**src/rtl/pc_fetch_ctrl.sv**
```systemverilog
// Fetch-stage PC sequencer: reset / exception / eret / stall / redirect / +4,
// with AdEL substitution of illegal fetches. Optional macro: FETCH_RANGE_CHECK_EN.
module pc_fetch_ctrl #(
  parameter logic [31:0] RESET_PC   = 32'h0000_3000,
  parameter logic [31:0] HANDLER_PC = 32'h0000_4180,
  parameter logic [31:0] TEXT_LO    = 32'h0000_3000,
  parameter logic [31:0] TEXT_HI    = 32'h0000_6FFC
) (
  input  logic        clk,
  input  logic        reset,
  input  logic        stall,
  input  logic        npc_valid,
  input  logic [31:0] npc,
  input  logic        exc_req,
  input  logic        eret_req,
  input  logic [31:0] epc,
  input  logic [31:0] imem_instr,
  output logic [31:0] PC,
  output logic [31:0] if_instr,
  output logic        adel,
  output logic        in_handler,
  output logic        double_fault
);

  typedef enum logic {RUN, HANDLER} state_t;
  state_t state;

  // exc_req in HANDLER only poisons double_fault; it falls through the
  // remaining priorities as if absent.
  always_ff @(posedge clk) begin
    if (reset) begin
      state        <= RUN;
      PC           <= RESET_PC;
      in_handler   <= 1'b0;
      double_fault <= 1'b0;
    end else begin
      if (exc_req && state == HANDLER)
        double_fault <= 1'b1;
      if (exc_req && state == RUN) begin
        PC         <= HANDLER_PC;
        state      <= HANDLER;
        in_handler <= 1'b1;
      end else if (eret_req) begin
        PC         <= epc;
        state      <= RUN;
        in_handler <= 1'b0;
      end else if (!stall) begin
        PC <= npc_valid ? npc : PC + 32'd4;
      end
    end
  end

  logic misaligned, out_of_range;
  assign misaligned = |PC[1:0];
`ifdef FETCH_RANGE_CHECK_EN
  assign out_of_range = (PC < TEXT_LO) || (PC > TEXT_HI);
`else
  assign out_of_range = 1'b0;
`endif

  assign adel     = misaligned || out_of_range;
  assign if_instr = adel ? 32'h0 : imem_instr;

endmodule

```
**config.mk**
```make
export PLATFORM = ihp-sg13g2
export DESIGN_NAME = pc_fetch_ctrl
export DESIGN_NICKNAME = d
export VERILOG_FILES = /design/src/rtl/pc_fetch_ctrl.sv
export SDC_FILE = /design/constraint.sdc
export NUM_CORES = 1
export LEC_CHECK = 0
export ABC_AREA = 1
export BUFFER_PORTS_ARGS = -buffer_cell sg13g2_buf_2
export CORE_UTILIZATION = 35
export CTS_BUF_LIST = sg13g2_buf_4 sg13g2_buf_8
export CTS_CLUSTER_DIAMETER = 100
export CTS_CLUSTER_SIZE = 8
export DETAILED_ROUTE_END_ITERATION = 12
export PLACE_DENSITY_LB_ADDON = 0.08
export RECOVER_POWER = 25
export REMOVE_ABC_BUFFERS = 1
export SYNTH_ARGS = -nofsm -noshare
export SYNTH_HDL_FRONTEND = slang
export SYNTH_SLANG_ARGS = --single-unit
```
**constraint.sdc**
```tcl
create_clock -name clk -period 2.7 [get_ports clk]
set_input_delay 0.675 -clock clk [delete_from_list [all_inputs] [get_ports clk]]
set_output_delay 0.675 -clock clk [all_outputs]
set_load 0.02 [all_outputs]
```
==> impl_metrics.yaml, run 1 <==
status:
  outcome: "completed"
timing:
  worstMarginPinSlew_ps: 456
  finalCritPeriodShare_pct: 87.4
  fmax_mhz: 424
  final.setup.tns_ps: 0
  finalMaxSlewViolations: 0
  slew-limit-headroom_pct: 81.8
  min_period_ps: 2360
  rsz0062_at_grt: "false"
  finClkSkew_ps: 7.44
  drv_fanout: 0
  hold_violations: 0
  finalSetupViolCount: 0
placement:
  place_hpwl_um: 11900
  io_buffer_count: 168
  place.gp.congestion: 0.538
setup_path:
  cp.arrival_ps: 2460
  reg2reg_setup_slack_ps: 340
  crit_fanout: 5
  criticalPathCategory: "reg2reg"
  slowest_delay_ps: 270
  critPathLaunchType: "flip-flop"
  cpMostUsedCell: "nor3_2"
  rr_startpoint: "PC[2]"
  crit_path_start: "PC[2]"
  path_cells: "nand2_2 -> nor3_2 -> nand4_1 -> nor3_2 -> nand4_1 -> nor3_2 -> nand4_1 -> nor3_2 -> nand3_1 -> nor3_2 -> nand2_2 -> nor2_2 -> nor2_1 -> nand3b_1 -> a21oi_1"
  crit_slowest_cell: "nand4_1"
  r2r_cells: 15
  cp.required_ps: 2800
  end_kind: "flip-flop"
clock_tree:
  clock-sinks: 34
  cts.htree.levels: 3
  cts-buffers-inserted: 9
  insertion_delay_ps: 220
  clkTransAtPathRegs_ps: 40
  cts_resized: 0
  root_buffer: "buf_4"
  cts_tree: "built"
  postCtsSetupBuffers: 0
  cts_hold_buf: 0
  cts_buffer_depth: 2
logic_synthesis:
  yosys-top-cells-count: "41 x inv_1, 39 x a221oi_1, 35 x nor2b_1"
  ys_warn_count: 1
  yosysTopAreaCell: "dfrbpq_1"
  synthCells: 329
  synthFlopType: "dfrbpq_1"
  syn_area_per_cell_sq_um: 13.4
  synth-seq-cells: 34
  synth.top_cell.area_share_pct: 37.9
  yosysSeqAreaShare_pct: 37.9
  synthTopCellsByArea: "dfrbpq_1 38%, a221oi_1 13%, nor2b_1 7.2%, nand2_1 5.6%, nand3_1 5.4%"
  syn_area_sq_um: 4390
  synth_most_common_cell: "inv_1"
  synth_cell_types: 23
min_path:
  hold_class: "reg2reg"
  min_path_cells: 2
  min_from: "double_fault"
drt:
  firstDrtPassIters: 6
  avgViaCountPerCell: 5.36
  vias: 2964
  drt_wl_total_um: 13900
  drc_errors: 0
  wl_per_cell_um: 25.2
  drt_iter0_markers: 193
  wl_metal4_um: 224
  dr_wl_metal3_um: 5940
  drt-metal2-wl_um: 7740
  final_antenna_net_count: 0
global_routing:
  grt_pass1_vias: 3060
  grt_max_degree: 9
  track_usage_pct: 8.64
  grt_first_pass_wirelength_um: 20800
  antenna_found_initial: 0
  overflow: 0
die:
  io_pins: 169
  core_sq_um: 12200
  die_w_um: 147
  num_tap_cells: 0
  die_area_sq_um: 21600
  fp.dieH_um: 147
  start_util_pct: 36.0
  std_cell_rows: 29
layout:
  final_util_pct: 51.8
  nFillCells: 760
  area_growth_pct: 43.8
  final_nets: 651
  drive_above_1_share_pct: 29.7
  antenna_cells: 0
power:
  max-vdd-ir-drop_uv: 2790
  power_frac_comb_pct: 21.8
  power_density_nw_per_um2: 202
  clock_power_share_pct: 20.4
  p_int_w: 0.000963
  switching_share_pct: 24.4
  cellLeakagePower_nw: 392
  p_seq_share_pct: 57.7
  switchingPower_w: 0.000311
flow_run:
  maxCapViolations: 0
state kept, by name (all words and copies together) (netlist names):
signal	flops
PC	32
state	1
double_fault	1
cells by family after synthesis:
| logic type | count (synthesis) | share of synthesized area, % |
|---|---|---|
| buf+inv | 60 | 8.59 |
| xor+xnor | 3 | 0.991 |
| other cells | 1 | 0.165 |
| simple gates | 141 | 28.6 |
| flops | 34 | 37.9 |
| compound gates | 90 | 23.7 |
layer usage:
metal / share of wire, % / vias to the layer above / track usage [%]
Metal4: 1.6 / 0 / 0
Metal3: 43 / 37 / 13.2
Metal2: 56 / 1328 / 22.5
Metal1: - / 1599 / -
Metal5: 0 / - / 0
layout by cell type, fill, tap and decap left out, types with 3 or more instances in the layout:
master / count
nor2_2: 3
xnor2_1: 3
nor3_2: 5
nand3b_1: 5
tiehi: 34
o21ai_1: 23
inv_1: 47
buf_4: 9
nor2_1: 18
dfrbpq_1: 34
a22oi_1: 6
nand4_1: 5
a221oi_1: 39
a21oi_1: 21
nand2_1: 34
nor2b_1: 35
buf_2: 145
nand2b_1: 6
nand3_1: 26
buf_1: 50
power groups by stage:
stage | registers (W) | clock network (W) | logic, W
final | 0.000735 | 0.000260 | 0.000278
after global routing | 0.000739 | 0.000298 | 0.000305
after CTS | 0.000736 | 0.000274 | 0.000284
after detailed placement | 0.000744 | 0 | 0.000283
after global placement | 0.000744 | 0 | 0.000281
after floorplan | 0.000757 | 0 | 0.000120
worst max-delay path, delay by kind of cell (launching register included):
family | cells | cell delay [ps]
simple gates | 14 | 1930
flops | 1 | 220
compound gates | 1 | 70
final timing paths:
kind                  endpoint
hold reg to reg   double_fault
hold / removal    double_fault
setup / recovery        PC[31]
setup reg to reg        PC[31]
cell type report:
cell class	instances	area [sq um]	share of cell area, %
multi-input combinational	234	2340	37.1
sequential	34	1670	26.3
clock buffer	9	131	2.07
clock inverter	6	32.7	0.517
tie	34	247	3.90
timing repair buffer	195	1680	26.5
inverter	41	223	3.53
stage by stage:
stage / cell area (sq um) / setup WS (ps) / hold slack (ps) / instances / power, W
after global placement: 6200 / 468 / 275 / 538 / 0.00102
after global routing: 6320 / 18.4 / 308 / 553 / 0.00134
after CTS: 6360 / 343 / 291 / 553 / 0.00129
after detailed placement: 6200 / 372 / 280 / 538 / 0.00103
final: 6320 / 340 / 288 / 553 / 0.00127
after floorplan: 4480 / 513 / 320 / 343 / 0.000877
No activity file was read; power rests on OpenSTA's default activity.
==> inputs of run 2 (changes only) <==
--- a/config.mk
+++ b/config.mk
@@ -7,7 +7,7 @@
 export LEC_CHECK = 0
 export ABC_AREA = 1
 export BUFFER_PORTS_ARGS = -buffer_cell sg13g2_buf_2
-export CORE_UTILIZATION = 35
+export CORE_UTILIZATION = 30
 export CTS_BUF_LIST = sg13g2_buf_4 sg13g2_buf_8
 export CTS_CLUSTER_DIAMETER = 100
 export CTS_CLUSTER_SIZE = 8
==> constraint.sdc (replaced) <==
create_clock -name clk -period 2.3 [get_ports clk]
set_input_delay 0.575 -clock clk [delete_from_list [all_inputs] [get_ports clk]]
set_output_delay 0.575 -clock clk [all_outputs]
set_load 0.02 [all_outputs]
==> run 2 against run 1 <==
Net effect:
- critical path depth is 13 higher
- power is 18% higher
- sequential power is 18% higher
- clock skew is 3.6 ps lower
- largest power group unchanged
- maximum frequency is 2.9% higher
- core utilization is 4.6 points lower
- register-to-register slack worse by 330 ps
- sequential share of layout area is 1.3 points lower
==> impl_metrics.yaml, run 2 (synthesis results as in run 1) <==
status:
  outcome: "completed"
placement:
  place_hpwl_um: 12300
  placed_cells: 543
  dp_slack_ps: 51.8
  place.gp.congestion: 0.542
  dpl_cell_area_sq_um: 6240
  io_buffer_count: 168
timing:
  fmax_mhz: 436
  worstMarginPinSlew_ps: 380
  worst_slack_ps: 7.64
  min_period_ps: 2290
  drv_fanout: 0
  finalCritPeriodShare_pct: 99.7
  finalSetupViolCount: 0
  slew-limit-headroom_pct: 84.8
  hold_violations: 0
  finClkSkew_ps: 3.87
  finalMaxSlewViolations: 0
  rsz0062_at_grt: "true"
power:
  max-vdd-ir-drop_uv: 6300
  cellLeakagePower_nw: 487
  power_density_nw_per_um2: 226
  total_power_w: 0.00151
clock_tree:
  cts_tree: "built"
  clock-sinks: 34
  insertion_delay_ps: 230
  cts_hold_buf: 0
  root_buffer: "buf_4"
  cts.htree.levels: 3
  clkTransAtPathRegs_ps: 40
  cts_buffer_depth: 2
  cts-buffers-inserted: 9
setup_path:
  cpMostUsedCell: "buf_1"
  crit_path_end: "PC[5]"
  slowest_delay_ps: 200
  cp.arrival_ps: 2380
  crit_path_start: "PC[2]"
  criticalPathCategory: "reg2reg"
  end_kind: "flip-flop"
  cp.required_ps: 2390
  r2r_cells: 28
  crit_slowest_cell: "dfrbpq_2"
  rr_startpoint: "PC[2]"
  r2r-end: "PC[5]"
  reg2reg_setup_slack_ps: 8
  crit_fanout: 3
  critPathLaunchType: "flip-flop"
drt:
  drt_iter0_markers: 172
  vias: 3076
  final_antenna_net_count: 0
  wl_per_cell_um: 25.3
  firstDrtPassIters: 4
  avgViaCountPerCell: 5.21
  drt_wl_total_um: 14900
  drc_errors: 0
layout:
  area_growth_pct: 51.5
  largest_reg_flops: 32
  layout_commonest_cell: "buf_2"
  drive_above_1_share_pct: 33.1
  fin_area_sq_um: 6660
  layoutNonFillerInstCount: 590
  top_regs: "PC: 32 flops, double_fault: 1 flops, state: 1 flops"
  regMostFlops: "PC"
  final_util_pct: 47.2
  final_nets: 688
  final_cell_mix: "167 x buf_2, 64 x buf_1, 46 x inv_1"
  antenna_cells: 0
  nFillCells: 924
die:
  die_area_sq_um: 24300
  num_tap_cells: 0
  start_util_pct: 31.1
  core_sq_um: 14100
  die_w_um: 156
  io_pins: 169
  fp.dieH_um: 156
  std_cell_rows: 31
global_routing:
  grt_pass1_vias: 3067
  grt_first_pass_wirelength_um: 21200
  track_usage_pct: 7.82
  grt_max_degree: 9
  overflow: 0
  antenna_found_initial: 0
min_path:
  hold_class: "reg2reg"
flow_run:
  maxCapViolations: 0
[run 2: how the worst min path moves through the flow]
| stage | from | endpoint | slack (ps) | cells past startpoint |
|---|---|---|---|---|
| global route | PC[14] | PC[14] | 360 | 2 |
| global placement | double_fault | double_fault | 310 | 2 |
| detailed placement | double_fault | double_fault | 320 | 2 |
| finish | double_fault | double_fault | 320 | 2 |
| floorplan | double_fault | double_fault | 320 | 2 |
| CTS | double_fault | double_fault | 330 | 2 |
[run 2: layer usage]
metal / vias up / global-route usage [%] / wire (um)
Metal5: - / 0 / 0
Metal2: 1346 / 20.3 / 8620
Metal1: 1679 / - / -
Metal3: 51 / 11.9 / 6050
Metal4: 0 / 0 / 242
[run 2: power by group]
| part | total (W) | switching (W) | internal, W |
|---|---|---|---|
| clock | 0.000306 | 0.000154 | 0.000151 |
| sequential | 0.000864 | 0.0000216 | 0.000843 |
| combinational | 0.000336 | 0.000191 | 0.000145 |
[run 2: worst max-delay path, delay by kind of cell, from the launching register on]
kind	cells	cell delay, ps
DFF	1	200
AOI/OAI and AO/OA	1	140
buffers and inverters	23	1560
and+or+nand+nor	4	230
[run 2: through the flow]
step | TNS [ps] | hold slack (ps)
after floorplan | 0 | 320
after global placement | 0 | 307
after detailed placement | 0 | 315
after CTS | 0 | 327
after global routing | -559 | 356
final | 0 | 319
[run 2: final cells by class]
type	instances	area (sq um)	area share (%)
inverters	41	225	3.38
tie cells	34	247	3.71
flip-flops and latches	34	1670	25.1
clock inverters	6	32.7	0.490
multi-input cells	234	2360	35.4
clock buffers	9	131	1.96
repair buffers	232	1990	29.9
[run 2: repair_timing]
item                                    4_1_cts  5_1_grt
endpoints found under the hold margin         0        0
endpoints found under the setup margin        0       10
resized for setup                             0        9
setup buffers                                 0       32
==> inputs of run 3 (changes only) <==
==> constraint.sdc (replaced) <==
create_clock -name clk -period 2.8 [get_ports clk]
set_input_delay 0.7 -clock clk [delete_from_list [all_inputs] [get_ports clk]]
set_output_delay 0.7 -clock clk [all_outputs]
set_load 0.02 [all_outputs]
==> run 3 against run 2 <==
Net effect:
- non-clock buffer count down 33
- critical path depth is 12 lower
- first-iteration DRC count shrank 7.0%
- die area is the same
- final cell count fell by 5.6%
- core utilization down 2.2 points
- maximum frequency fell by 5.2%
- critical endpoint is now PC[31]
- clock power down 17%
==> impl_metrics.yaml, run 3 (synthesis results as in run 1) <==
setup_path:
  r2r-end: "PC[31]"
  crit_slowest_cell: "nand4_1"
  critPathTopFamily: "simple AND/OR/NAND/NOR gates"
  r2r_cells: 16
  criticalPathCategory: "reg2reg"
  critPathLaunchType: "flip-flop"
  path_buf_inv: 1
  crit_fanout: 5
  slowest_delay_ps: 260
  path_cells: "nand2_2 -> nor3_2 -> nand4_1 -> nor3_2 -> nand4_1 -> buf_2 -> nor3_2 -> nand4_1 -> nor3_2 -> nand3_1 -> nor3_2 -> nand2_2 -> nor2_2 -> nor2_1 -> nand3b_1 -> a21oi_1"
  cp.required_ps: 2910
  rr_startpoint: "PC[2]"
  cp.arrival_ps: 2520
  reg2reg_setup_slack_ps: 380
  cpMostUsedCell: "nor3_2"
  end_kind: "flip-flop"
drt:
  avgViaCountPerCell: 5.28
  drc_errors: 0
  vias: 2942
  firstDrtPassIters: 4
  wl_per_cell_um: 26.1
  drt_wl_total_um: 14600
  drt_iter0_markers: 160
  final_antenna_net_count: 0
timing:
  min_period_ps: 2420
  finClkSkew_ps: 9.00
  hold_violations: 0
  fmax_mhz: 413
  rsz0062_at_grt: "false"
  finalCritPeriodShare_pct: 86.4
  drv_fanout: 0
  worstMarginPinSlew_ps: 314
  final.setup.tns_ps: 0
  finalMaxSlewViolations: 0
  slew-limit-headroom_pct: 87.5
  finalSetupViolCount: 0
layout:
  final_cell_mix: "144 x buf_2, 55 x buf_1, 47 x inv_1"
  layoutNonFillerInstCount: 557
  layout_commonest_cell: "buf_2"
  top_regs: "PC: 32 flops, double_fault: 1 flops, state: 1 flops"
  final_nets: 655
  area_growth_pct: 44.5
  largest_reg_flops: 32
  nFillCells: 940
  drive_above_1_share_pct: 29.3
  antenna_cells: 0
  regMostFlops: "PC"
min_path:
  hold_class: "reg2reg"
  min_from: "double_fault"
  min_path_cells: 2
  min_to: "double_fault"
clock_tree:
  cts_tree: "built"
  insertion_delay_ps: 230
  cts.htree.levels: 3
  clkTransAtPathRegs_ps: 50
  clock-sinks: 34
  cts_buffer_depth: 2
  root_buffer: "buf_4"
  cts-buffers-inserted: 9
  cts_resized: 0
die:
  io_pins: 169
  std_cell_rows: 31
  core_sq_um: 14100
  num_tap_cells: 0
  start_util_pct: 31.1
  die_w_um: 156
  fp.dieH_um: 156
  die_area_sq_um: 24300
power:
  power_density_nw_per_um2: 194
  max-vdd-ir-drop_uv: 1700
  cellLeakagePower_nw: 505
placement:
  place_hpwl_um: 12300
  place.gp.congestion: 0.547
  placed_cells: 540
  io_buffer_count: 168
global_routing:
  track_usage_pct: 7.92
  antenna_found_initial: 0
  grt_first_pass_wirelength_um: 21400
  grt_max_degree: 9
  grt_pass1_vias: 3103
  overflow: 0
status:
  outcome: "completed"
flow_run:
  maxCapViolations: 0
## run 3: changes by cell type in the layout (fill, tap and decap cells not counted), sizes merged
cell and change:
buf -33
## run 3: worst max path at each step
stage,start,to,cells past startpoint
5_1_grt,PC[2],PC[31],16
4_1_cts,PC[3],PC[31],15
3_5_place_dp,PC[3],PC[31],15
2_1_floorplan,PC[3],PC[31],15
3_3_place_gp,PC[3],PC[31],15
6_report,PC[2],PC[31],16
## run 3: worst register-to-register path: cells and delay by family, from the launching register on
family / cells / stage delay, ps
AND/OR/NAND/NOR: 14 / 1900
AO/OA/AOI/OAI: 1 / 70
buffers and inverters: 1 / 110
flip-flops: 1 / 220
## run 3: power breakdown
part	total, W	switching, W	internal [W]
combinational	0.000269	0.000156	0.000113
sequential	0.000708	0.0000170	0.000691
clock	0.000254	0.000129	0.000124
## run 3: metrics by stage
step / setup WS, ps / util [%] / hold slack, ps / instance area (sq um) / power (W)
final: 382 / 45.0 / 289 / 6350 / 0.00123
after global routing: 21.6 / 45.0 / 329 / 6350 / 0.00129
after CTS: 278 / 45.2 / 293 / 6380 / 0.00125
after detailed placement: 299 / 44.0 / 280 / 6210 / 0.000992
after global placement: 373 / 44.0 / 279 / 6210 / 0.000991
after floorplan: 613 / - / 320 / 4480 / 0.000846
## run 3: layout make-up
cell class	instances	area, sq um	share of cell area, %
Clock buffer	9	131	2.06
Clock inverter	6	32.7	0.514
Inverter	41	223	3.52
Multi-Input combinational cell	234	2340	36.9
Sequential cell	34	1670	26.2
Tie cell	34	247	3.89
Timing Repair Buffer	199	1710	26.9
## run 3: metal layers
| metal | vias up | wire [um] | track usage [%] |
|---|---|---|---|
| Metal5 | - | 0 | 0 |
| Metal4 | 0 | 121 | 0 |
| Metal3 | 30 | 6070 | 12.2 |
| Metal2 | 1297 | 8370 | 20.4 |
| Metal1 | 1615 | - | - |
## run 3: timing repair
item                       in CTS  in global routing
setup buffers                   0                  2
hold endpoints to repair        0                  0
setup endpoints to repair       0                  6
hold buffers                    0                  0
